The PDK used here is IHP SG13G2 with a modified .lib file: the timing, capacitance and power values were changed, while the .lef, .gds and wire RC files are unchanged. All results below are for the modified .lib, and differ from what the original PDK gives.

<file path="src/rtl/fifo_ram_ctrl.sv">
// First-word-fall-through FIFO controller for a 16x8 registered-read dual-port RAM.
// A 2-entry output buffer absorbs the one-cycle read latency so the consumer sees valid/ready at full rate.
module fifo_ram_ctrl #(
  parameter int ADDR_W = 4,
  parameter int DATA_W = 8
) (
  input  logic              clk,
  input  logic              rst_n,
  input  logic              in_valid,
  output logic              in_ready,
  input  logic [DATA_W-1:0] in_data,
  output logic              out_valid,
  input  logic              out_ready,
  output logic [DATA_W-1:0] out_data,
  output logic              ram_wr_en,
  output logic [ADDR_W-1:0] ram_wr_addr,
  output logic [DATA_W-1:0] ram_wr_data,
  output logic              ram_rd_en,
  output logic [ADDR_W-1:0] ram_rd_addr,
  input  logic [DATA_W-1:0] ram_rd_data,
  output logic [ADDR_W+1:0] count,
  output logic              ram_full
);

  localparam logic [ADDR_W:0] DEPTH_V = {1'b1, {ADDR_W{1'b0}}};

  typedef enum logic [1:0] {
    OB_EMPTY = 2'd0,
    OB_ONE   = 2'd1,
    OB_TWO   = 2'd2
  } ob_state_t;

  logic [ADDR_W:0]   wptr_r;
  logic [ADDR_W:0]   rptr_r;
  logic [ADDR_W:0]   wptr_nxt_s;
  logic [ADDR_W:0]   rptr_nxt_s;
  logic [ADDR_W:0]   ram_cnt_s;
  logic [ADDR_W:0]   ram_cnt_nxt_s;
  logic              inflight_r;
  ob_state_t         ob_state_r;
  ob_state_t         ob_state_nxt_s;
  logic [DATA_W-1:0] ob_head_r;
  logic [DATA_W-1:0] ob_tail_r;
  logic [DATA_W-1:0] ob_head_nxt_s;
  logic [DATA_W-1:0] ob_tail_nxt_s;
  logic              ram_full_r;
  logic              out_valid_r;
  logic [ADDR_W+1:0] count_r;
  logic [ADDR_W+1:0] count_nxt_s;
  logic              push_s;
  logic              pop_s;
  logic              ret_s;
  logic              rd_issue_s;
  logic [2:0]        pend_s;

  // in_ready is held low while reset is asserted and opens as soon as it is released
  assign in_ready  = rst_n & ~ram_full_r;
  assign out_valid = out_valid_r;
  assign out_data  = ob_head_r;
  assign count     = count_r;
  assign ram_full  = ram_full_r;

  assign push_s = in_valid & in_ready;
  assign pop_s  = out_valid_r & out_ready;
  assign ret_s  = inflight_r;

  // Only issue a read when the buffer will have room for it after this cycle's pop
  assign ram_cnt_s  = wptr_r - rptr_r;
  assign pend_s     = {1'b0, ob_state_r} + {2'b00, inflight_r} - {2'b00, pop_s};
  assign rd_issue_s = (ram_cnt_s != {(ADDR_W+1){1'b0}}) && (pend_s < 3'd2);

  assign wptr_nxt_s    = wptr_r + {{ADDR_W{1'b0}}, push_s};
  assign rptr_nxt_s    = rptr_r + {{ADDR_W{1'b0}}, rd_issue_s};
  assign ram_cnt_nxt_s = wptr_nxt_s - rptr_nxt_s;
  assign count_nxt_s   = {1'b0, ram_cnt_nxt_s}
                       + {{(ADDR_W+1){1'b0}}, rd_issue_s}
                       + {{ADDR_W{1'b0}}, ob_state_nxt_s};

  assign ram_wr_en   = push_s;
  assign ram_wr_addr = wptr_r[ADDR_W-1:0];
  assign ram_wr_data = in_data;
  assign ram_rd_en   = rd_issue_s;
  assign ram_rd_addr = rptr_r[ADDR_W-1:0];

  // Output buffer next state: head is always the oldest word, tail the one behind it
  always_comb begin
    ob_state_nxt_s = ob_state_r;
    ob_head_nxt_s  = ob_head_r;
    ob_tail_nxt_s  = ob_tail_r;
    case (ob_state_r)
      OB_EMPTY: begin
        if (ret_s) begin
          ob_state_nxt_s = OB_ONE;
          ob_head_nxt_s  = ram_rd_data;
        end else begin
          ob_state_nxt_s = OB_EMPTY;
        end
      end
      OB_ONE: begin
        if (ret_s && pop_s) begin
          ob_head_nxt_s = ram_rd_data;
        end else if (ret_s) begin
          ob_state_nxt_s = OB_TWO;
          ob_tail_nxt_s  = ram_rd_data;
        end else if (pop_s) begin
          ob_state_nxt_s = OB_EMPTY;
        end else begin
          ob_state_nxt_s = OB_ONE;
        end
      end
      OB_TWO: begin
        if (ret_s && pop_s) begin
          ob_head_nxt_s = ob_tail_r;
          ob_tail_nxt_s = ram_rd_data;
        end else if (pop_s) begin
          ob_state_nxt_s = OB_ONE;
          ob_head_nxt_s  = ob_tail_r;
        end else begin
          ob_state_nxt_s = OB_TWO;
        end
      end
      default: begin
        ob_state_nxt_s = OB_EMPTY;
      end
    endcase
  end

  // State, pointers and registered status outputs
  always_ff @(posedge clk or negedge rst_n) begin
    if (!rst_n) begin
      wptr_r      <= {(ADDR_W+1){1'b0}};
      rptr_r      <= {(ADDR_W+1){1'b0}};
      inflight_r  <= 1'b0;
      ob_state_r  <= OB_EMPTY;
      ob_head_r   <= {DATA_W{1'b0}};
      ob_tail_r   <= {DATA_W{1'b0}};
      ram_full_r  <= 1'b0;
      out_valid_r <= 1'b0;
      count_r     <= {(ADDR_W+2){1'b0}};
    end else begin
      wptr_r      <= wptr_nxt_s;
      rptr_r      <= rptr_nxt_s;
      inflight_r  <= rd_issue_s;
      ob_state_r  <= ob_state_nxt_s;
      ob_head_r   <= ob_head_nxt_s;
      ob_tail_r   <= ob_tail_nxt_s;
      ram_full_r  <= (ram_cnt_nxt_s == DEPTH_V);
      out_valid_r <= (ob_state_nxt_s != OB_EMPTY);
      count_r     <= count_nxt_s;
    end
  end

endmodule

</file>
<file path="config.mk">
export PLATFORM = ihp-sg13g2
export DESIGN_NAME = fifo_ram_ctrl
export DESIGN_NICKNAME = d
export VERILOG_FILES = /design/src/rtl/fifo_ram_ctrl.sv
export SDC_FILE = /design/constraint.sdc
export NUM_CORES = 1
export LEC_CHECK = 0
export BUFFER_PORTS_ARGS = -buffer_cell sg13g2_buf_2
export CAP_MARGIN = 20
export CORE_MARGIN = 17
export CORE_UTILIZATION = 40
export DETAILED_ROUTE_END_ITERATION = 6
export LIB_FILES = /design/modified/sg13g2_stdcell_typ_1p20V_25C.lib
export SLEW_MARGIN = 20
export SYNTH_ARGS = -nofsm -noshare
export SYNTH_HDL_FRONTEND = slang
export SYNTH_SLANG_ARGS = --single-unit
</file>
<file path="constraint.sdc">
create_clock -name clk -period 4.8 [get_ports clk]
set_clock_uncertainty 0.1 [all_clocks]
set_input_delay 0.48 -clock clk [delete_from_list [all_inputs] [get_ports clk]]
set_output_delay 0.48 -clock clk [all_outputs]
set_load 0.05 [all_outputs]
</file>
<file path="ihp-sg13g2_excerpts/config.mk">
# Excerpt of ihp-sg13g2/config.mk
# A value set with ?= is a default, which the design's own settings replace.
export DONT_USE_CELLS += \
sg13g2_lgcp_1 \
sg13g2_sighold \
sg13g2_slgcp_1 \
sg13g2_dfrbp_2
export CORE_MARGIN ?= 17.5
export PLACE_DENSITY ?= 0.65
export MIN_ROUTING_LAYER    ?= Metal2
export MAX_ROUTING_LAYER    ?= Metal5
</file>
<file path="ihp-sg13g2_excerpts/tech.lef">
# Excerpt of ihp-sg13g2/lef/sg13g2_tech.lef
LAYER Metal2
  TYPE ROUTING ;
  DIRECTION VERTICAL ;
  PITCH 0.48 ;
  WIDTH 0.20 ;
END Metal2
LAYER Metal3
  TYPE ROUTING ;
  DIRECTION HORIZONTAL ;
  PITCH 0.42 ;
  WIDTH 0.20 ;
END Metal3
LAYER Metal4
  TYPE ROUTING ;
  DIRECTION VERTICAL ;
  PITCH 0.48 ;
  WIDTH 0.20 ;
END Metal4
LAYER Metal5
  TYPE ROUTING ;
  DIRECTION HORIZONTAL ;
  PITCH 0.42 ;
  WIDTH 0.20 ;
END Metal5
# Excerpt of ihp-sg13g2/lef/sg13g2_stdcell.lef
SITE CoreSite
  CLASS CORE ;
  SIZE 0.48 BY 3.78 ;
END CoreSite
</file>
<file path="ihp-sg13g2_excerpts/setRC.tcl">
# Excerpt of ihp-sg13g2/setRC.tcl
# kohm/um and pF/um, for estimates until the routed wires are extracted.
set_layer_rc -layer Metal2 -resistance 2.53519E-03 -capacitance 1.69121E-04
set_layer_rc -layer Metal3 -resistance 1.54329E-03 -capacitance 1.82832E-04
set_layer_rc -layer Metal4 -resistance 6.31424E-04 -capacitance 1.66454E-04
set_layer_rc -layer Metal5 -resistance 6.84051E-04 -capacitance 8.57431E-05
set_wire_rc -signal -resistance 2.07259E-03 -capacitance 1.73072E-04
set_wire_rc -clock -resistance 2.48603E-03 -capacitance 1.44812E-04
</file>
<file path="ihp-sg13g2_excerpts/modified/cells.lib">
/* modified .lib: these are not the original PDK's values */
/* Excerpt of the modified library that the flow read. Cells: for some kinds of gate, the type with
   the most total area after synthesis (run 1). It also covers part of the worst setup path after
   synthesis (run 1). Delay tables are given for some arcs of that path, cut to the rows and columns
   near its slews and loads. Of an arc's conditions, only those that set its delay on the path are
   kept. Further tables are examples, with their first few index points only. Everything else is
   left out. */
/* /design/modified/sg13g2_stdcell_typ_1p20V_25C.lib (modified) */
library (sg13g2_stdcell_typ_1p20V_25C) {
  delay_model : table_lookup;
  capacitive_load_unit (1,pf);
  leakage_power_unit : "1pW";
  time_unit : "1ns";
  voltage_unit : "1V";
  input_threshold_pct_fall : 50;
  input_threshold_pct_rise : 50;
  nom_voltage : 1.2;
  output_threshold_pct_fall : 50;
  output_threshold_pct_rise : 50;
  slew_lower_threshold_pct_fall : 20;
  slew_lower_threshold_pct_rise : 20;
  slew_upper_threshold_pct_fall : 80;
  slew_upper_threshold_pct_rise : 80;
  power_lut_template (POWER_7x7ds1) {
    variable_1 : input_transition_time;
    variable_2 : total_output_net_capacitance;
  }
  lu_table_template (TIMING_DELAY_7x7ds1) {
    variable_1 : input_net_transition;
    variable_2 : total_output_net_capacitance;
  }
  power_lut_template (passive_POWER_7x1ds1) {
    variable_1 : input_transition_time;
  }
  cell (sg13g2_a21oi_1) {
    area : 9.072;
    cell_leakage_power : 64.1071;
    pin (Y) {
      direction : "output";
      function : "!((A1*A2)+B1)";
    }
    pin (A1) {
      direction : "input";
      capacitance : 0.00304406;
    }
    pin (A2) {
      direction : "input";
      capacitance : 0.00307998;
    }
    pin (B1) {
      direction : "input";
      capacitance : 0.00290707;
    }
  }
  cell (sg13g2_a221oi_1) {
    area : 14.5152;
    pin (Y) {
      direction : "output";
      function : "!((A1*A2)+(B1*B2)+C1)";
      timing () {
        related_pin : "B2";
        timing_sense : negative_unate;
        timing_type : combinational;
        when : "(A1 * !A2 * B1 * !C1)";
        cell_fall (TIMING_DELAY_7x7ds1) {
          index_1 ("0.0186, 0.0966");
          index_2 ("0.001, 0.0234");
          values ( \
            "0.0424037, 0.122873", \
            "0.0680058, 0.154802" \
          );
        }
      }
    }
    pin (A1) {
      direction : "input";
      capacitance : 0.00299622;
    }
    pin (A2) {
      direction : "input";
      capacitance : 0.00303249;
    }
    pin (B1) {
      direction : "input";
      capacitance : 0.00295378;
    }
    pin (B2) {
      direction : "input";
      capacitance : 0.0030508;
    }
    pin (C1) {
      direction : "input";
      capacitance : 0.00288446;
    }
  }
  cell (sg13g2_and2_1) {
    area : 9.072;
    cell_leakage_power : 67.4289;
    pin (X) {
      direction : "output";
      function : "(A*B)";
    }
    pin (A) {
      direction : "input";
      capacitance : 0.00335618;
    }
    pin (B) {
      direction : "input";
      capacitance : 0.00334768;
    }
  }
  cell (sg13g2_and2_2) {
    area : 10.8864;
    pin (X) {
      direction : "output";
      function : "(A*B)";
      timing () {
        related_pin : "A";
        timing_sense : positive_unate;
        timing_type : combinational;
        cell_rise (TIMING_DELAY_7x7ds1) {
          index_1 ("0.0186, 0.0966");
          index_2 ("0.001, 0.0468, 0.078");
          values ( \
            "0.109988, 0.214275, 0.273247", \
            "0.158712, 0.264127, 0.323098" \
          );
        }
      }
    }
    pin (A) {
      direction : "input";
      capacitance : 0.003351;
    }
    pin (B) {
      direction : "input";
      capacitance : 0.00337025;
    }
  }
  cell (sg13g2_buf_1) {
    area : 7.2576;
    cell_leakage_power : 56.2617;
    pin (X) {
      direction : "output";
      function : "A";
    }
    pin (A) {
      direction : "input";
      capacitance : 0.00237656;
    }
  }
  cell (sg13g2_buf_2) {
    area : 9.072;
    pin (X) {
      direction : "output";
      function : "A";
      timing () {
        related_pin : "A";
        timing_sense : positive_unate;
        timing_type : combinational;
        cell_rise (TIMING_DELAY_7x7ds1) {
          index_1 ("0.0966, 0.174");
          index_2 ("0.078, 0.1296, 0.216");
          values ( \
            "0.168836, 0.227076, 0.32441", \
            "0.189713, 0.248024, 0.345392" \
          );
        }
      }
    }
    pin (A) {
      direction : "input";
      capacitance : 0.00275022;
    }
  }
  cell (sg13g2_dfrbpq_1) {
    area : 48.9888;
    cell_leakage_power : 260.363;
    pin (Q) {
      direction : "output";
      function : "IQ";
      timing () {
        related_pin : "CLK";
        timing_sense : non_unate;
        timing_type : rising_edge;
        cell_rise (TIMING_DELAY_7x7ds1) {
          index_1 ("0.0186, 0.0966");
          index_2 ("0.001, 0.0234, 0.039");
          values ( \
            "0.173506, 0.245927, 0.294008", \
            "0.21521, 0.288269, 0.336479" \
          );
        }
      }
    }
    pin (CLK) {
      direction : "input";
      capacitance : 0.00326822;
      internal_power () {
        rise_power (passive_POWER_7x1ds1) {
          index_1 ("0.0186, 0.0966, 0.174");
          values ( \
            "0.0169016, 0.0163106, 0.016351" \
          );
        }
      }
    }
    pin (D) {
      direction : "input";
      capacitance : 0.00167515;
    }
    pin (RESET_B) {
      direction : "input";
      capacitance : 0.00600226;
    }
    ff (IQ,IQN) {
      clear : "RESET_B'";
      clocked_on : "CLK";
      next_state : "D";
    }
  }
  cell (sg13g2_inv_1) {
    area : 5.4432;
    cell_leakage_power : 35.9118;
    pin (Y) {
      direction : "output";
      function : "!(A)";
      timing () {
        related_pin : "A";
        timing_sense : negative_unate;
        timing_type : combinational;
        cell_rise (TIMING_DELAY_7x7ds1) {
          index_1 ("0.0186, 0.0966, 0.174");
          index_2 ("0.001, 0.0234, 0.039");
          values ( \
            "0.0162461, 0.0670686, 0.101228", \
            "0.0314684, 0.100629, 0.13615", \
            "0.0390728, 0.127214, 0.166877" \
          );
        }
      }
    }
    pin (A) {
      direction : "input";
      capacitance : 0.00318287;
    }
  }
  cell (sg13g2_mux2_1) {
    area : 18.144;
    cell_leakage_power : 243.876;
    pin (X) {
      direction : "output";
      function : "(!S*A0)+(S*A1)";
      timing () {
        related_pin : "S";
        timing_sense : positive_unate;
        timing_type : combinational;
        when : "(!A0 * A1)";
        cell_fall (TIMING_DELAY_7x7ds1) {
          index_1 ("0.0966, 0.174");
          index_2 ("0.001, 0.0234");
          values ( \
            "0.201144, 0.296989", \
            "0.232998, 0.330793" \
          );
        }
      }
      internal_power () {
        related_pin : "S";
        rise_power (POWER_7x7ds1) {
          index_1 ("0.0186, 0.0966, 0.174");
          index_2 ("0.001, 0.0234");
          values ( \
            "0.00943984, 0.00983566", \
            "0.00934485, 0.0097206", \
            "0.0093124, 0.00961452" \
          );
        }
      }
    }
    pin (A0) {
      direction : "input";
      capacitance : 0.00261372;
    }
    pin (A1) {
      direction : "input";
      capacitance : 0.00271153;
    }
    pin (S) {
      direction : "input";
      capacitance : 0.00474729;
    }
  }
  cell (sg13g2_nand2_1) {
    area : 7.2576;
    cell_leakage_power : 61.7467;
    pin (Y) {
      direction : "output";
      function : "!(A*B)";
    }
    pin (A) {
      direction : "input";
      capacitance : 0.00308795;
    }
    pin (B) {
      direction : "input";
      capacitance : 0.00318659;
    }
  }
  cell (sg13g2_nand3b_1) {
    area : 12.7008;
    pin (Y) {
      direction : "output";
      function : "!(!A_N*B*C)";
      timing () {
        related_pin : "C";
        timing_sense : negative_unate;
        timing_type : combinational;
        cell_fall (TIMING_DELAY_7x7ds1) {
          index_1 ("0.0186, 0.0966");
          index_2 ("0.001, 0.0234, 0.039");
          values ( \
            "0.0499948, 0.162938, 0.240307", \
            "0.070734, 0.188369, 0.266153" \
          );
        }
      }
    }
    pin (A_N) {
      direction : "input";
      capacitance : 0.00237814;
    }
    pin (B) {
      direction : "input";
      capacitance : 0.00318121;
    }
    pin (C) {
      direction : "input";
      capacitance : 0.00319913;
    }
  }
  cell (sg13g2_nor2_1) {
    area : 7.2576;
    cell_leakage_power : 50.5833;
    pin (Y) {
      direction : "output";
      function : "!(A+B)";
      timing () {
        related_pin : "A";
        timing_sense : negative_unate;
        timing_type : combinational;
        cell_rise (TIMING_DELAY_7x7ds1) {
          index_1 ("0.0186, 0.0966, 0.174");
          index_2 ("0.001, 0.0234, 0.039");
          values ( \
            "0.0415284, 0.171188, 0.260069", \
            "0.0649545, 0.202, 0.29118", \
            "0.0776833, 0.228884, 0.319202" \
          );
        }
      }
    }
    pin (A) {
      direction : "input";
      capacitance : 0.0031319;
    }
    pin (B) {
      direction : "input";
      capacitance : 0.00300663;
    }
  }
  cell (sg13g2_o21ai_1) {
    area : 9.072;
    cell_leakage_power : 93.7136;
    pin (Y) {
      direction : "output";
      function : "!((A1+A2)*B1)";
      timing () {
        related_pin : "A1";
        timing_sense : negative_unate;
        timing_type : combinational;
        cell_rise (TIMING_DELAY_7x7ds1) {
          index_1 ("0.0186, 0.0966");
          index_2 ("0.001, 0.0234, 0.039");
          values ( \
            "0.101599, 0.339913, 0.503096", \
            "0.144929, 0.389169, 0.552781" \
          );
        }
      }
    }
    pin (A1) {
      direction : "input";
      capacitance : 0.00323669;
    }
    pin (A2) {
      direction : "input";
      capacitance : 0.00320698;
    }
    pin (B1) {
      direction : "input";
      capacitance : 0.00308124;
    }
  }
  cell (sg13g2_or4_1) {
    area : 14.5152;
    cell_leakage_power : 93.0817;
    pin (X) {
      direction : "output";
      function : "(A+B+C+D)";
      timing () {
        related_pin : "A";
        timing_sense : positive_unate;
        timing_type : combinational;
        cell_fall (TIMING_DELAY_7x7ds1) {
          index_1 ("0.0186, 0.0966");
          index_2 ("0.001, 0.0234");
          values ( \
            "0.251539, 0.368944", \
            "0.286889, 0.404266" \
          );
        }
      }
    }
    pin (A) {
      direction : "input";
      capacitance : 0.00344184;
    }
    pin (B) {
      direction : "input";
      capacitance : 0.00332121;
    }
    pin (C) {
      direction : "input";
      capacitance : 0.00327764;
    }
    pin (D) {
      direction : "input";
      capacitance : 0.00316845;
    }
  }
  cell (sg13g2_xnor2_1) {
    area : 14.5152;
    cell_leakage_power : 155.814;
    pin (Y) {
      direction : "output";
      function : "!(A^B)";
      timing () {
        related_pin : "B";
        timing_sense : positive_unate;
        timing_type : combinational;
        when : "A";
        cell_fall (TIMING_DELAY_7x7ds1) {
          index_1 ("0.0186, 0.0966");
          index_2 ("0.001, 0.0234, 0.039");
          values ( \
            "0.109349, 0.248049, 0.344754", \
            "0.158016, 0.300384, 0.397424" \
          );
        }
      }
      internal_power () {
        related_pin : "B";
        rise_power (POWER_7x7ds1) {
          index_1 ("0.0186, 0.0966, 0.174");
          index_2 ("0.001, 0.0234");
          values ( \
            "0.0118524, 0.0118032", \
            "0.01135, 0.0115849", \
            "0.0113583, 0.0116057" \
          );
        }
      }
    }
    pin (A) {
      direction : "input";
      capacitance : 0.00674615;
    }
    pin (B) {
      direction : "input";
      capacitance : 0.00610597;
    }
  }
}
</file>
# results with the modified .lib
# ---- After elaboration in Yosys (flattened, before gate mapping)
# Index checks and enable logic that the tools add are counted.
dict set report op_classes {
  n_addsub 8
  multipliers 0
  div_mod_pow 0
  order_cmp 1
  eq_ne 9
  shift 0
  n_mux 14
  n_bitwise 4
  reduce_logical 9
}
# cell n
set op_table {}
lappend op_table {{8-bit two-way mux} 5}
lappend op_table {{8-bit case mux with 3 select lines} 1}
lappend op_table {{8-bit case mux with 2 select lines} 1}
lappend op_table {{5-bit by 1-bit adder with 5-bit output} 2}
lappend op_table {{2-bit inequality test (second input constant)} 5}
lappend op_table {{5-bit subtractor} 2}
lappend op_table {{2-bit two-way mux} 4}
lappend op_table {{4-bit AND reduction} 2}
lappend op_table {{5-bit by 1-bit adder with 6-bit output} 1}
lappend op_table {{6-bit by 2-bit adder with 6-bit output} 1}
lappend op_table {{2-bit case mux with 3 select lines} 1}
lappend op_table {{5-bit == test (second input constant)} 1}
lappend op_table {{5-bit nonzero test} 1}
lappend op_table {{2-bit nonzero test} 2}
lappend op_table {{2-bit by 1-bit adder with 3-bit output} 1}
lappend op_table {{1-bit AND} 3}
lappend op_table {{3-bit by 2-bit < comparator with 1-bit output (second input constant)} 1}
lappend op_table {{3-bit inequality test (second input constant)} 1}
lappend op_table {{3-bit nonzero test} 1}
lappend op_table {{3-bit by 1-bit subtractor with 3-bit output} 1}
lappend op_table {{2-bit by 1-bit == test with 1-bit output (second input constant)} 1}
lappend op_table {{2-bit == test (second input constant)} 1}
lappend op_table {{1-bit logical AND} 2}
lappend op_table {{2-bit logical NOT} 1}
lappend op_table {{2 further kinds} 3}
dict set report totals {
  reg_bits 37
  latchBits 0
  ram_bits 0
  mem_bits_ro 0
  inputBits 20
  output_inout_bits 35
  word_cells 54
  memories 0
}

# ---- Longest topological paths before layout
# Gate-level depths: netlist (run 1).
dict set report depth {
  word_depth 8
  mapped_depth 12
  depth_no_buf 11
}

# ---- Worst setup path before layout (run 1)
# No wires, ideal clock.
dict set report synth_path {
  kind {input -> register}
  from {input port out_ready}
  to {register count_r[4] (netlist: count[4])}
  setup_ns 0.161
  arrival_time_ns 2.260
  required_time_ns 4.539
  setup_slack_ns 2.279
  stages 11
  path_buffers 1
  path_cell_list {nand3b_1 mux2_1 a221oi_1 buf_2 a21oi_1 o21ai_1 a21o_2 and2_2 a221oi_1 or4_1 xnor2_1}
}
dict set report synth_via {
  elab_chain_cells 8
  elab_cells_between_ends 15
  classes_between {add/sub (5); order compare (1); mux (6); bitwise (1); reduce/logical (2)}
}
# element line_no
set synth_rtl {}
lappend synth_rtl {{start: declaration} 13} ;# input logic out_ready,
lappend synth_rtl {{1-bit AND *} 64} ;# assign pop_s = out_valid_r & out_ready;
lappend synth_rtl {{3-bit by 1-bit subtractor with 3-bit output *} 69} ;# assign pend_s = {1'b0, ob_state_r} + {2'b00, inflight_r} - {2'b00, pop_s};
lappend synth_rtl {{3-bit by 2-bit < comparator with 1-bit output *} 70} ;# assign rd_issue_s = (ram_cnt_s != {(ADDR_W+1){1'b0}}) && (pend_s < 3'd2);
lappend synth_rtl {{1-bit logical AND *} 70}
lappend synth_rtl {{named net ram_rd_en} 18} ;# output logic ram_rd_en,
lappend synth_rtl {{5-bit by 1-bit adder with 5-bit output} 73} ;# assign rptr_nxt_s = rptr_r + {{ADDR_W{1'b0}}, rd_issue_s};
lappend synth_rtl {{5-bit subtractor} 74} ;# assign ram_cnt_nxt_s = wptr_nxt_s - rptr_nxt_s;
lappend synth_rtl {{5-bit by 1-bit adder with 6-bit output *} 76} ;# + {{(ADDR_W+1){1'b0}}, rd_issue_s}
lappend synth_rtl {{6-bit by 2-bit adder with 6-bit output *} 77} ;# + {{ADDR_W{1'b0}}, ob_state_nxt_s};
lappend synth_rtl {{named net count_nxt_s[4]} 49} ;# logic [ADDR_W+1:0] count_nxt_s;
lappend synth_rtl {{end signal: assignment} 139} ;# count_r <= {(ADDR_W+2){1'b0}};
lappend synth_rtl {{end signal: assignment} 149} ;# count_r <= count_nxt_s;
lappend synth_rtl {{end: declaration} 48} ;# logic [ADDR_W+1:0] count_r;
# The timed path passes the listed nets; every way through them passes the cells marked *.
# A chain may end at the register's enable or synchronous reset.

# ---- Worst setup path in the final report (run 1)
dict set report layout_path {
  from {input port out_ready}
  to {register count_r[5] (netlist: count[5])}
}
dict set report layout_via {
  elab_chain_cells 8
  elab_cells_between_ends 15
  classes_between {add/sub (5); order compare (1); mux (6); bitwise (1); reduce/logical (2)}
}
# element line_no
set layout_rtl {}
lappend layout_rtl {{1-bit AND *} 64}
lappend layout_rtl {{3-bit by 1-bit subtractor with 3-bit output} 69}
lappend layout_rtl {{3-bit by 2-bit < comparator with 1-bit output} 70}
lappend layout_rtl {{1-bit logical AND} 70}
lappend layout_rtl {{5-bit by 1-bit adder with 5-bit output} 73}
lappend layout_rtl {{5-bit subtractor} 74}
lappend layout_rtl {{5-bit by 1-bit adder with 6-bit output} 76}
lappend layout_rtl {{6-bit by 2-bit adder with 6-bit output *} 77}
lappend layout_rtl {{named net count_nxt_s[5]} 49}
# Marks and branches as above.

# ---- Cells and area after synthesis (run 1), for the excerpt's cell types
# cell n total_area_um2
set synth_cell_usage {}
lappend synth_cell_usage {dfrbpq_1 37 1812.6}
lappend synth_cell_usage {mux2_1 29 526.2}
lappend synth_cell_usage {xnor2_1 20 290.3}
lappend synth_cell_usage {buf_1 21 152.4}
lappend synth_cell_usage {a21oi_1 10 90.7}
lappend synth_cell_usage {o21ai_1 10 90.7}
lappend synth_cell_usage {inv_1 16 87.1}
lappend synth_cell_usage {nor2_1 12 87.1}
lappend synth_cell_usage {nand2_1 11 79.8}
lappend synth_cell_usage {a221oi_1 3 43.5}
lappend synth_cell_usage {nand3b_1 2 25.4}
lappend synth_cell_usage {and2_1 2 18.1}
lappend synth_cell_usage {buf_2 2 18.1}
lappend synth_cell_usage {or4_1 1 14.5}
lappend synth_cell_usage {and2_2 1 10.9}
lappend synth_cell_usage {{types not in the excerpt (13)} 36 426.2}
lappend synth_cell_usage {total 213 3773.8}

# ---- Cell delays on the worst setup path before layout (run 1)
# No wires, ideal clock.
dict set report synth_launch {
  kind {input -> register}
  input_arrival_ns 0.4800
}
# cell arc edge_in_out input_slew_ns output_load_pF arc_delay_ns
set synth_arcs {}
lappend synth_arcs {nand3b_1 {C to Y} {rise to fall} 0.0000 0.0138 0.1090}
lappend synth_arcs {mux2_1 {S to X} {fall to fall} 0.1364 0.0028 0.2253}
lappend synth_arcs {a221oi_1 {C1 to Y} {fall to rise} 0.0523 0.0095 0.1168}
lappend synth_arcs {buf_2 {A to X} {rise to rise} 0.1605 0.0867 0.1959}
lappend synth_arcs {a21oi_1 {A1 to Y} {rise to fall} 0.1501 0.0032 0.0789}
lappend synth_arcs {o21ai_1 {A1 to Y} {fall to rise} 0.0526 0.0126 0.2449}
lappend synth_arcs {a21o_2 {A1 to X} {rise to rise} 0.2494 0.0067 0.1536}
lappend synth_arcs {and2_2 {A to X} {rise to rise} 0.0339 0.0094 0.1386}
lappend synth_arcs {a221oi_1 {B2 to Y} {rise to fall} 0.0517 0.0034 0.0623}
lappend synth_arcs {or4_1 {A to X} {fall to fall} 0.0858 0.0061 0.3086}
lappend synth_arcs {xnor2_1 {B to Y} {fall to fall} 0.0701 0.0017 0.1458}
dict set report synth_path_end {
  arrival_time_ns 2.2598
  required_time_ns 4.5393
  setup_slack_ns 2.2795
}

# results with the modified .lib
==> impl_results.html, run 1 <==
<table>
<tr><th>Metric</th><th>Value</th></tr>
<tr><th colspan="2">Route</th></tr>
<tr><td>DRT Metal2 WL</td><td>3263 um</td></tr>
<tr><td>Initial detailed-routing violation count</td><td>89</td></tr>
<tr><td>Metal4 wirelength from detailed routing</td><td>183 um</td></tr>
<tr><td>Uppermost layer routed</td><td>Metal4</td></tr>
<tr><td>Metal3 routed wirelength</td><td>2717 um</td></tr>
<tr><td>Number of iterations in the first detailed-routing pass</td><td>4</td></tr>
<tr><td>DRC violation count after routing</td><td>0</td></tr>
<tr><td>Post-DRT Antenna Nets</td><td>0</td></tr>
<tr><td>Via Count</td><td>1534</td></tr>
<tr><td>Detailed-route wire length</td><td>6163 um</td></tr>
<tr><td>Mean number of vias per cell</td><td>6.112</td></tr>
<tr><td>Average wire length per cell after detail routing</td><td>24.55 um</td></tr>
<tr><th colspan="2">Logic synthesis</th></tr>
<tr><td>Cells after synthesis</td><td>213</td></tr>
<tr><td>Sequential share of the synthesized area</td><td>48.03%</td></tr>
<tr><td>Top cell type's share of synthesized area</td><td>48.03%</td></tr>
<tr><td>Count of cell types in the netlist</td><td>28</td></tr>
<tr><td>Post-synthesis cell type with the largest combined area</td><td>dfrbpq_1</td></tr>
<tr><td>Yosys warns</td><td>1</td></tr>
<tr><td>Synthesized cell area</td><td>3774 um2</td></tr>
<tr><td>Synth top area cells</td><td>dfrbpq_1 (48%), mux2_1 (14%), xnor2_1 (7.7%)</td></tr>
<tr><td>Register bit count reported by yosys</td><td>37</td></tr>
<tr><td>Synthesized Nets</td><td>233</td></tr>
<tr><td>Post-Synthesis Mean Instance Area</td><td>17.72 um2</td></tr>
<tr><th colspan="2">Timing</th></tr>
<tr><td>Final number of hold-violating endpoints</td><td>0</td></tr>
<tr><td>Number of max-fanout violations in the final report</td><td>0</td></tr>
<tr><td>Final hold slack</td><td>0.2945 ns</td></tr>
<tr><td>Final Max Tran Viols</td><td>0</td></tr>
<tr><td>Transition time of the tightest slew-check pin</td><td>0.8060 ns</td></tr>
<tr><td>Final setup vio count</td><td>0</td></tr>
<tr><td>Worst slew margin relative to its limit</td><td>67.86%</td></tr>
<tr><td>Ratio of final minimum period to clock period</td><td>58.21%</td></tr>
<tr><td>F_max</td><td>357.9 MHz</td></tr>
<tr><td>Total negative setup slack</td><td>0 ns</td></tr>
<tr><td>Unrepaired setup endpoints after global routing</td><td>no</td></tr>
<tr><td>Final worst path period need</td><td>2.794 ns</td></tr>
<tr><th colspan="2">Global route</th></tr>
<tr><td>Vias in the first global route</td><td>1545</td></tr>
<tr><td>Largest net degree at the start of global routing</td><td>9</td></tr>
<tr><td>Initial antenna violation count</td><td>0</td></tr>
<tr><td>Global-route wire length before repair</td><td>9799 um</td></tr>
<tr><td>GRT Util Overall</td><td>5.250%</td></tr>
<tr><td>Overall overflow remaining after global route</td><td>0</td></tr>
<tr><th colspan="2">Clock tree</th></tr>
<tr><td>Clock net sink count</td><td>37</td></tr>
<tr><td>Clock insertion delay at the later pin of the skew report</td><td>0.18 ns</td></tr>
<tr><td>Total setup buffers inserted after CTS</td><td>0</td></tr>
<tr><td>Clock Pin Slew Worst Setup and Hold Paths</td><td>0.03 ns</td></tr>
<tr><td>Post-CTS Hold Fix Bufs</td><td>0</td></tr>
<tr><td>Root Buffer Master</td><td>buf_4</td></tr>
<tr><td>Clock Tree Buf Depth</td><td>2</td></tr>
<tr><td>CTS tree</td><td>done</td></tr>
<tr><td>H-tree depth reported by CTS</td><td>3</td></tr>
<tr><td>Count of instances resized after the clock tree is built</td><td>0</td></tr>
<tr><td>Number of clock buffers inserted by TritonCTS</td><td>9</td></tr>
<tr><th colspan="2">Worst setup path</th></tr>
<tr><td>CP Launch Type</td><td>input pin</td></tr>
<tr><td>Depth of the most critical reg-to-reg path</td><td>10</td></tr>
<tr><td>Critical path peak fanout</td><td>6</td></tr>
<tr><td>Critical path depth</td><td>11</td></tr>
<tr><td>Critical path type</td><td>in2reg</td></tr>
<tr><td>Cells along the critical path</td><td>buf_2, nand3b_1, mux2_1, a221oi_1, and3_2, nand3_1, xor2_1, xnor2_1, nor3_1, o21ai_1, a21oi_1</td></tr>
<tr><td>Delay contributed by the slowest stage of the critical path</td><td>0.47 ns</td></tr>
<tr><td>Endpoint class of the critical path</td><td>flip-flop</td></tr>
<tr><td>Kind of cell adding the most delay to the critical path</td><td>XOR/XNOR gates</td></tr>
<tr><td>Worst R2R Setup Slack</td><td>2.04 ns</td></tr>
<tr><td>Worst path buffer plus inverter count</td><td>1</td></tr>
<tr><td>Slowest CP cell</td><td>xnor2_1</td></tr>
<tr><td>Data required time at the worst endpoint</td><td>4.74 ns</td></tr>
<tr><td>Arrival time reported for the critical path endpoint</td><td>2.74 ns</td></tr>
<tr><th colspan="2">Final layout</th></tr>
<tr><td>Final antenna diode count</td><td>0</td></tr>
<tr><td>Filler cell count in the final layout</td><td>556</td></tr>
<tr><td>Area added between synthesis and finish</td><td>10.62%</td></tr>
<tr><td>Share of post-route cells with drive strength above 1</td><td>21.12%</td></tr>
<tr><td>Final net count</td><td>270</td></tr>
<tr><th colspan="2">Floorplanning</th></tr>
<tr><td>Cell row count</td><td>25</td></tr>
<tr><td>Height of the chip</td><td>131.1 um</td></tr>
<tr><td>Initial cell density of the core</td><td>41.39%</td></tr>
<tr><td>Placeable core area</td><td>9117 um2</td></tr>
<tr><td>Die area</td><td>17200 um2</td></tr>
<tr><td>Die extent in x</td><td>131.1 um</td></tr>
<tr><td>Well-tap cell count</td><td>0</td></tr>
<tr><td>I/O pins</td><td>55</td></tr>
<tr><th colspan="2">Job</th></tr>
<tr><td>Max-cap violation count</td><td>0</td></tr>
<tr><th colspan="2">Place</th></tr>
<tr><td>Estimated wirelength of the detail-placed design</td><td>4890 um</td></tr>
<tr><td># port buffers</td><td>38</td></tr>
<tr><td>Routability Congestion</td><td>0.4542</td></tr>
<tr><th colspan="2">Status</th></tr>
<tr><td>Run status</td><td>finished, final reports clean</td></tr>
<tr><th colspan="2">Min path</th></tr>
<tr><td>Path class of the lowest-slack min-delay path</td><td>reg2reg</td></tr>
<tr><td>Number of instances on the worst hold path</td><td>1</td></tr>
</table>
[cells in the final DEF (no fill, tap or decap), types with 2 or more instances in the layout]
master and count:
a221oi_1 3, inv_1 19, nand3_1 7, buf_1 11, nor3_1 4, buf_4 9, mux2_1 29, xor2_1 9
nand2_1 11, o21ai_1 10, nor2b_1 3, buf_2 38, a21oi_1 10, nand3b_1 2, dfrbpq_1 37, nor2_1 12
xnor2_1 20, a21o_1 2, and2_1 2, a22oi_1 4
[through the flow]
stage          area (um2)  setup slack (ns)  util (%)  cells
2_1_floorplan        3774             2.280         -    213
3_3_place_gp         4028             1.829     44.18    239
3_5_place_dp         4028             1.794     44.18    239
4_1_cts              4175             1.986     45.79    251
5_1_grt              4175             1.724     45.79    251
6_report             4175             2.006     45.79    251
[kinds of logic (layout without fill, tap and decap cells)]
| group | after synthesis | after routing | share of synthesized area (%) |
|---|---|---|---|
| AOI/OAI and AO/OA | 31 | 31 | 8.554 |
| buffers and inverters | 39 | 77 | 6.827 |
| muxes | 29 | 29 | 13.94 |
| xor gates and xnor gates | 29 | 29 | 11.15 |
| and+or+nand+nor | 48 | 48 | 11.49 |
| DFF | 37 | 37 | 48.03 |
[area by class of cell]
cell class | instances | area, um2 | share of cell area [%]
clock buffer | 9 | 130.6 | 3.129
clock inverter | 3 | 16.33 | 0.3911
inverter | 16 | 87.09 | 2.086
multi-input combinational | 137 | 1704 | 40.81
sequential | 37 | 1813 | 43.42
timing repair buffer | 49 | 424.6 | 10.17
[routing by layer]
| layer | track usage, % | vias to the layer above |
|---|---|---|
| Metal4 | 0.05491 | 0 |
| Metal1 | - | 809 |
| Metal5 | 0 | - |
| Metal3 | 8.199 | 29 |
| Metal2 | 13.43 | 696 |
[worst reg2reg max path: stages (launching register included)]
cell and delay [ns]:
dfrbpq_1 0.26, nand3b_1 0.20, mux2_1 0.25, a221oi_1 0.22
and3_2 0.34, nand3_1 0.11, xor2_1 0.29, xnor2_1 0.47
nor3_1 0.10, o21ai_1 0.19, a21oi_1 0.10
[worst paths after layout]
check | start | end
hold / removal | out_data[0] | out_data[0]
setup / recovery | out_ready | count[5]
hold reg to reg | out_data[0] | out_data[0]
setup reg to reg | inflight_r | count[5]
max in group asynchronous | rst_n | count[1]
min in group asynchronous | rst_n | out_data[7]
[sequential cells by signal, indices dropped and copies added (netlist names), 2 cells and up]
signal	cells
ob_tail_r	8
out_data	8
count	6
rptr_r	5
wptr_r	5
ob_state_r	2
[synthesized netlist by cell type]
cell,n
xnor2_1,20
and3_2,1
a21oi_1,10
o21ai_1,10
mux2_1,29
nor2_1,12
a221oi_1,3
a22oi_1,4
a21oi_2,1
xor2_1,9
or4_1,1
nand3b_1,2
nor4_1,1
and2_1,2
nor3_2,1
buf_1,21
buf_2,2
and2_2,1
nor3_1,4
nand2_1,11
nor2b_1,3
nand3_1,7
nand2b_1,1
dfrbpq_1,37
nor4_2,1
a21o_2,1
a21o_1,2
inv_1,16
Power of run 1 is not shown: default switching activity piles up to over one toggle a cycle in this logic, so the estimate is an artifact.
==> run 2: changes to the inputs <==
- PLACE_DENSITY: unset -> 0.65
- clock period: 4.8 -> 2.33 ns (I/O delays scaled with it)
# results with the modified .lib
==> run 2 against run 1 <==
Against the previous run:
- global-route usage is essentially flat
- clock-buffer cell count grew 3
- worst hold slack lost 0.11 ns
- critical endpoint is now count[4]
- largest cell class unchanged
==> impl_results.html, run 2 (synthesis gave the netlist of run 1 again) <==
<table>
<tr><th>Metric</th><th>Value</th></tr>
<tr><th colspan="2">Status</th></tr>
<tr><td>Run status</td><td>finished, final reports clean</td></tr>
<tr><th colspan="2">Floorplanning</th></tr>
<tr><td>Height of the chip</td><td>131.1 um (unchanged)</td></tr>
<tr><td>I/O pins</td><td>55 (unchanged)</td></tr>
<tr><td>Die area</td><td>17200 um2 (unchanged)</td></tr>
<tr><td>Die extent in x</td><td>131.1 um (unchanged)</td></tr>
<tr><td>Placeable core area</td><td>9117 um2 (unchanged)</td></tr>
<tr><td>Well-tap cell count</td><td>0 (unchanged)</td></tr>
<tr><td>Initial cell density of the core</td><td>41.39% (unchanged)</td></tr>
<tr><td>Cell row count</td><td>25 (unchanged)</td></tr>
<tr><th colspan="2">Worst setup path</th></tr>
<tr><td>Arrival time reported for the critical path endpoint</td><td>2.20 ns (-0.54 ns)</td></tr>
<tr><td>Depth of the most critical reg-to-reg path</td><td>13 (+3)</td></tr>
<tr><td>Worst R2R Setup Slack</td><td>0.07 ns (-1.97 ns)</td></tr>
<tr><td>CP Launch Type</td><td>flip-flop</td></tr>
<tr><td>Critical path peak fanout</td><td>6 (unchanged)</td></tr>
<tr><td>Capturing point of the worst reg2reg path</td><td>count[4]</td></tr>
<tr><td>Data required time at the worst endpoint</td><td>2.27 ns (-2.47 ns)</td></tr>
<tr><td>Endpoint class of the critical path</td><td>flip-flop</td></tr>
<tr><td>Worst R2R Start</td><td>wptr_r[4]</td></tr>
<tr><td>Endpoint of the worst setup timing path</td><td>count[4]</td></tr>
<tr><td>Critical path type</td><td>reg2reg</td></tr>
<tr><td>Beginning of the critical path</td><td>wptr_r[4]</td></tr>
<tr><th colspan="2">Global route</th></tr>
<tr><td>GRT Util Overall</td><td>5.233% (-0.018 points)</td></tr>
<tr><td>Overall overflow remaining after global route</td><td>0 (unchanged)</td></tr>
<tr><td>Initial antenna violation count</td><td>0 (unchanged)</td></tr>
<tr><td>Largest net degree at the start of global routing</td><td>9 (unchanged)</td></tr>
<tr><td>Vias in the first global route</td><td>1611 (+4.3%)</td></tr>
<tr><td>Global-route wire length before repair</td><td>9892 um (+0.95%)</td></tr>
<tr><th colspan="2">Place</th></tr>
<tr><td>Estimated wirelength of the detail-placed design</td><td>5150 um (+5.3%)</td></tr>
<tr><td>Dpl cells</td><td>267 (+12%)</td></tr>
<tr><td>Routability Congestion</td><td>0.4586 (+0.97%)</td></tr>
<tr><td># port buffers</td><td>38 (unchanged)</td></tr>
<tr><th colspan="2">Clock tree</th></tr>
<tr><td>Clock Pin Slew Worst Setup and Hold Paths</td><td>0.04 ns (about the same)</td></tr>
<tr><td>Clock net sink count</td><td>37 (unchanged)</td></tr>
<tr><td>Post-CTS Hold Fix Bufs</td><td>0 (unchanged)</td></tr>
<tr><td>H-tree depth reported by CTS</td><td>3 (unchanged)</td></tr>
<tr><td>Clock Tree Buf Depth</td><td>2 (unchanged)</td></tr>
<tr><td>Clock insertion delay at the later pin of the skew report</td><td>0.18 ns (about the same)</td></tr>
<tr><td>CTS tree</td><td>done</td></tr>
<tr><td>Root Buffer Master</td><td>buf_4</td></tr>
<tr><td>Number of clock buffers inserted by TritonCTS</td><td>9 (unchanged)</td></tr>
<tr><th colspan="2">Route</th></tr>
<tr><td>Detailed-route wire length</td><td>6376 um (+3.5%)</td></tr>
<tr><td>DRT Metal2 WL</td><td>3576 um (+9.6%)</td></tr>
<tr><td>Mean number of vias per cell</td><td>5.512 (-9.8%)</td></tr>
<tr><td>Via Count</td><td>1582 (+3.1%)</td></tr>
<tr><td>Metal3 routed wirelength</td><td>2755 um (+1.4%)</td></tr>
<tr><td>Metal4 wirelength from detailed routing</td><td>44 um (-76%)</td></tr>
<tr><td>Average wire length per cell after detail routing</td><td>22.22 um (-9.5%)</td></tr>
<tr><td>DRC violation count after routing</td><td>0 (unchanged)</td></tr>
<tr><td>Number of iterations in the first detailed-routing pass</td><td>4 (unchanged)</td></tr>
<tr><td>Initial detailed-routing violation count</td><td>86 (-3.4%)</td></tr>
<tr><td>Post-DRT Antenna Nets</td><td>0 (unchanged)</td></tr>
<tr><th colspan="2">Timing</th></tr>
<tr><td>Ratio of final minimum period to clock period</td><td>97.09%</td></tr>
<tr><td>F_max</td><td>442.0 MHz</td></tr>
<tr><td>Worst slew margin relative to its limit</td><td>84.76% (+17 points)</td></tr>
<tr><td>Unrepaired setup endpoints after global routing</td><td>yes</td></tr>
<tr><td>Final setup vio count</td><td>0 (unchanged)</td></tr>
<tr><td>Final number of hold-violating endpoints</td><td>0 (unchanged)</td></tr>
<tr><td>Final Max Tran Viols</td><td>0 (unchanged)</td></tr>
<tr><td>Transition time of the tightest slew-check pin</td><td>0.3820 ns (-0.4239 ns)</td></tr>
<tr><td>Number of max-fanout violations in the final report</td><td>0 (unchanged)</td></tr>
<tr><td>Final worst path period need</td><td>2.262 ns</td></tr>
<tr><th colspan="2">Job</th></tr>
<tr><td>Max-cap violation count</td><td>0 (unchanged)</td></tr>
<tr><th colspan="2">Final layout</th></tr>
<tr><td>Final cell count without fillers</td><td>287 (+14%)</td></tr>
<tr><td>Final antenna diode count</td><td>0 (unchanged)</td></tr>
<tr><td>Area added between synthesis and finish</td><td>17.79%</td></tr>
<tr><td>Share of post-route cells with drive strength above 1</td><td>20.21% (-0.91 points)</td></tr>
<tr><td>Final net count</td><td>303 (+12%)</td></tr>
<tr><td>Most frequent standard cell in the layout excluding fill and tap cells</td><td>buf_1</td></tr>
<tr><td>Filler cell count in the final layout</td><td>531 (-4.5%)</td></tr>
<tr><td>Top library cells by usage in the layout, fill and taps aside</td><td>buf_1 (44), buf_2 (41), dfrbpq_1 (35), mux2_1 (29), xnor2_1 (20)</td></tr>
<tr><th colspan="2">Min path</th></tr>
<tr><td>Path class of the lowest-slack min-delay path</td><td>in2reg</td></tr>
</table>
## run 2: cell count changes in the layout (fill, tap and decap cells not counted)
| cell | delta |
|---|---|
| buf_1 | +33 |
| buf_2 | +3 |
| dfrbpq_1 | -2 |
| dfrbpq_2 | +2 |
## run 2: repair_timing
| action | CTS | global route |
|---|---|---|
| resized for setup | 0 | 1 |
| endpoints found under the setup margin | 0 | 4 |
| setup buffers | 0 | 5 |
## run 2: worst min path at each step
stage / start / to / cells after the start
2_1_floorplan: rst_n / count[0] / 0
3_3_place_gp: out_data[1] / out_data[1] / 1
3_5_place_dp: ob_tail_r[5] / ob_tail_r[5] / 1
4_1_cts: ram_rd_data[2] / ob_tail_r[2] / 2
5_1_grt: ram_rd_data[2] / ob_tail_r[2] / 2
6_report: ram_rd_data[2] / ob_tail_r[2] / 2
## run 2: cell type report
type | instances | area [um2] | share of cell area (%)
repair buffers | 82 | 669.5 | 15.06
clock buffers | 12 | 152.4 | 3.429
multi-input cells | 137 | 1704 | 38.33
clock inverters | 3 | 16.33 | 0.3673
flip-flops and latches | 37 | 1816 | 40.86
inverters | 16 | 87.09 | 1.959
## run 2: per-stage QoR
stage                     TNS [ns]  utilization, %  hold WS, ns  instance area (um2)  setup WS (ns)
after floorplan                  0               -       0.2407                 3783        0.01078
after global placement           0           46.45       0.2846                 4235        0.04655
after detailed placement         0           46.45       0.2868                 4235        0.05088
after CTS                        0           48.30       0.1795                 4404        0.03534
after global routing      -0.05008           48.76       0.1764                 4445       -0.05008
final                            0           48.76       0.1875                 4445        0.06775
## run 2: worst max-delay path: stages (launching register included)
cell and delay (ns):
dfrbpq_1 0.23, xor2_1 0.22, nor3_1 0.08, a221oi_1 0.13, buf_2 0.10, buf_1 0.10, buf_1 0.12, mux2_1 0.17
nand2_1 0.06, a22oi_1 0.14, nand3_1 0.13, nor2b_1 0.10, or4_1 0.29, xnor2_1 0.15
## run 2: layer usage
layer / share of wire, % / global-route usage (%)
Metal2: 56 / 14.14
Metal3: 43 / 7.628
Metal4: 0.69 / 0.02746
Metal5: 0 / 0
Power of run 2 is left out for the same reason.
==> run 3: changes to the inputs <==
- CTS_BUF_LIST: unset -> sg13g2_buf_16
- PLACE_DENSITY: 0.65 -> unset
- SETUP_SLACK_MARGIN: unset -> 0.3
- clock period: 2.33 -> 2.19 ns (I/O delays scaled with it)
# results with the modified .lib
==> run 3 against run 2 <==
Against the previous run:
- first-iteration DRC count is 2.3% higher
- fmax is 4.3% higher
- sequential cell count stayed put
- worst hold slack better by 0.041 ns
- utilization is 6.9 points higher
- critical endpoint unchanged
- highest routed layer unchanged
==> impl_results.html, run 3 (synthesis gave the netlist of run 1 again) <==
<table>
<tr><th>Metric</th><th>Value</th></tr>
<tr><th colspan="2">Status</th></tr>
<tr><td>Run status</td><td>finished, final reports clean</td></tr>
<tr><th colspan="2">Job</th></tr>
<tr><td>Max-cap violation count</td><td>0 (unchanged)</td></tr>
<tr><th colspan="2">Route</th></tr>
<tr><td>Uppermost layer routed</td><td>Metal4</td></tr>
<tr><td>Mean number of vias per cell</td><td>5.494 (-0.33%)</td></tr>
<tr><td>Average wire length per cell after detail routing</td><td>21.89 um (-1.5%)</td></tr>
<tr><td>Post-DRT Antenna Nets</td><td>0 (unchanged)</td></tr>
<tr><td>Metal4 wirelength from detailed routing</td><td>81 um (+84%)</td></tr>
<tr><td>Number of iterations in the first detailed-routing pass</td><td>4 (unchanged)</td></tr>
<tr><td>DRT Metal2 WL</td><td>3973 um (+11%)</td></tr>
<tr><td>Detailed-route wire length</td><td>7092 um (+11%)</td></tr>
<tr><td>DRC violation count after routing</td><td>0 (unchanged)</td></tr>
<tr><td>Initial detailed-routing violation count</td><td>88 (+2.3%)</td></tr>
<tr><td>Via Count</td><td>1780 (+13%)</td></tr>
<tr><td>Metal3 routed wirelength</td><td>3036 um (+10%)</td></tr>
<tr><th colspan="2">Worst setup path</th></tr>
<tr><td>Beginning of the critical path</td><td>ram_full</td></tr>
<tr><td>Depth of the most critical reg-to-reg path</td><td>14 (+1)</td></tr>
<tr><td>Critical path peak fanout</td><td>5 (-1)</td></tr>
<tr><td>CP dominant cell by count</td><td>buf_2</td></tr>
<tr><td>Capturing point of the worst reg2reg path</td><td>count[4]</td></tr>
<tr><td>Critical path type</td><td>reg2reg</td></tr>
<tr><td>Endpoint of the worst setup timing path</td><td>count[4]</td></tr>
<tr><td>Worst R2R Setup Slack</td><td>0.02 ns (-0.05 ns)</td></tr>
<tr><td>CP Launch Type</td><td>flip-flop</td></tr>
<tr><td>Worst R2R Start</td><td>ram_full</td></tr>
<tr><td>Arrival time reported for the critical path endpoint</td><td>2.06 ns (-0.14 ns)</td></tr>
<tr><td>Slowest CP cell</td><td>or4_1</td></tr>
<tr><td>Endpoint class of the critical path</td><td>flip-flop</td></tr>
<tr><td>Data required time at the worst endpoint</td><td>2.08 ns (-0.19 ns)</td></tr>
<tr><td>Cells along the critical path</td><td>nand3b_1, buf_1, buf_2, xnor2_1, buf_2, buf_2, buf_1, mux2_1, nand2_1, a22oi_1, nand3_1, nor2b_1, or4_1, xnor2_1</td></tr>
<tr><td>Delay contributed by the slowest stage of the critical path</td><td>0.30 ns (about the same)</td></tr>
<tr><th colspan="2">Clock tree</th></tr>
<tr><td>Clock insertion delay at the later pin of the skew report</td><td>0.13 ns (-0.05 ns)</td></tr>
<tr><td>CTS tree</td><td>done</td></tr>
<tr><td>Clock net sink count</td><td>37 (unchanged)</td></tr>
<tr><td>H-tree depth reported by CTS</td><td>3 (unchanged)</td></tr>
<tr><td>Root Buffer Master</td><td>buf_16</td></tr>
<tr><td>Clock Tree Buf Depth</td><td>2 (unchanged)</td></tr>
<tr><td>Number of clock buffers inserted by TritonCTS</td><td>9 (unchanged)</td></tr>
<tr><td>Clock Pin Slew Worst Setup and Hold Paths</td><td>0.02 ns (-0.02 ns)</td></tr>
<tr><th colspan="2">Timing</th></tr>
<tr><td>Final Max Tran Viols</td><td>0 (unchanged)</td></tr>
<tr><td>F_max</td><td>461.1 MHz (+4.3%)</td></tr>
<tr><td>Unrepaired setup endpoints after global routing</td><td>yes</td></tr>
<tr><td>Total negative setup slack</td><td>0 ns (unchanged)</td></tr>
<tr><td>Final worst path period need</td><td>2.169 ns (-0.09374 ns)</td></tr>
<tr><td>Worst slew margin relative to its limit</td><td>84.92% (+0.15 points)</td></tr>
<tr><td>Ratio of final minimum period to clock period</td><td>99.02% (+1.9 points)</td></tr>
<tr><td>Transition time of the tightest slew-check pin</td><td>0.3781 ns (-0.003876 ns)</td></tr>
<tr><td>Final number of hold-violating endpoints</td><td>0 (unchanged)</td></tr>
<tr><td>Final WS setup</td><td>0.02149 ns (-0.04626 ns)</td></tr>
<tr><td>Final setup vio count</td><td>0 (unchanged)</td></tr>
<tr><td>Number of max-fanout violations in the final report</td><td>0 (unchanged)</td></tr>
<tr><th colspan="2">Floorplanning</th></tr>
<tr><td>Well-tap cell count</td><td>0 (unchanged)</td></tr>
<tr><td>Die area</td><td>17200 um2 (unchanged)</td></tr>
<tr><td>Placeable core area</td><td>9117 um2 (unchanged)</td></tr>
<tr><td>Cell row count</td><td>25 (unchanged)</td></tr>
<tr><td>Height of the chip</td><td>131.1 um (unchanged)</td></tr>
<tr><td>Initial cell density of the core</td><td>41.39% (unchanged)</td></tr>
<tr><td>Die extent in x</td><td>131.1 um (unchanged)</td></tr>
<tr><td>I/O pins</td><td>55 (unchanged)</td></tr>
<tr><th colspan="2">Final layout</th></tr>
<tr><td>Top library cells by usage in the layout, fill and taps aside</td><td>buf_1 (66), buf_2 (50), mux2_1 (29), dfrbpq_1 (29), inv_1 (22)</td></tr>
<tr><td>Final net count</td><td>340 (+12%)</td></tr>
<tr><td>Share of post-route cells with drive strength above 1</td><td>25.00% (+4.8 points)</td></tr>
<tr><td>Most frequent standard cell in the layout excluding fill and tap cells</td><td>buf_1</td></tr>
<tr><td>Area added between synthesis and finish</td><td>34.47%</td></tr>
<tr><td>Final antenna diode count</td><td>0 (unchanged)</td></tr>
<tr><th colspan="2">Place</th></tr>
<tr><td>Dpl ws</td><td>-0.05762 ns (-0.1085 ns)</td></tr>
<tr><td>Estimated wirelength of the detail-placed design</td><td>5270 um (+2.3%)</td></tr>
<tr><td># port buffers</td><td>38 (unchanged)</td></tr>
<tr><td>Routability Congestion</td><td>0.4975 (+8.5%)</td></tr>
<tr><th colspan="2">Global route</th></tr>
<tr><td>Overall overflow remaining after global route</td><td>0 (unchanged)</td></tr>
<tr><td>Vias in the first global route</td><td>1776 (+10%)</td></tr>
<tr><td>GRT Util Overall</td><td>5.762% (+0.53 points)</td></tr>
<tr><td>Initial antenna violation count</td><td>0 (unchanged)</td></tr>
<tr><td>Largest net degree at the start of global routing</td><td>9 (unchanged)</td></tr>
<tr><td>Global-route wire length before repair</td><td>11040 um (+12%)</td></tr>
<tr><th colspan="2">Min path</th></tr>
<tr><td>Path class of the lowest-slack min-delay path</td><td>in2reg</td></tr>
</table>
[run 3: cell count changes in the layout (fill, tap and decap cells not counted), moves of 2 or more]
cell      delta
buf_1       +22
buf_16       +9
buf_2        +9
buf_4        -8
buf_8        +2
dfrbpq_1     -6
dfrbpq_2     +6
inv_1        +3
[run 3: metrics by stage]
step | instances | hold WS (ns) | cell area [um2] | util [%]
2_1_floorplan | 213 | 0.2267 | 3788 | -
3_3_place_gp | 276 | 0.2848 | 4311 | 47.28
3_5_place_dp | 276 | 0.2881 | 4311 | 47.28
4_1_cts | 313 | 0.2162 | 4941 | 54.19
5_1_grt | 324 | 0.2152 | 5075 | 55.66
6_report | 324 | 0.2282 | 5075 | 55.66
[run 3: layout make-up]
class	instances	area [um2]
Clock inverter	6	32.66
Fill cell	501	4042
Multi-Input combinational cell	137	1725
Clock buffer	9	408.2
Timing Repair Buffer	119	994.3
Sequential cell	37	1827
Inverter	16	87.09
[run 3: metal layers]
metal	vias to the layer above	GRT usage, %
Metal1	960	-
Metal2	797	15.02
Metal3	23	8.831
Metal4	0	0
Metal5	-	0
[run 3: how the worst min path moves through the flow]
stage	from	end	slack, ns	cells past startpoint
floorplan	rst_n	count[0]	0.23	0
finish	ram_rd_data[4]	ob_tail_r[4]	0.23	2
global placement	ob_tail_r[5]	ob_tail_r[5]	0.28	1
CTS	ram_rd_data[4]	ob_tail_r[4]	0.22	2
global route	ram_rd_data[4]	ob_tail_r[4]	0.22	2
detailed placement	ob_tail_r[7]	ob_tail_r[7]	0.29	1
[run 3: what timing repair did]
action,4_1_cts,5_1_grt
gates resized for setup,9,12
setup buffers,22,11
hold buffers,0,0
pin swaps,22,16
endpoints found under the setup margin,5,5
[run 3: critical path, delay by kind of cell, from the launching register on]
family          cells  cell delay [ns]
simple gates        5             0.70
buf+inv             5             0.41
xor+xnor            2             0.31
mux                 1             0.21
flops               1             0.20
compound gates      1             0.11
Power of run 3 is left out for the same reason.
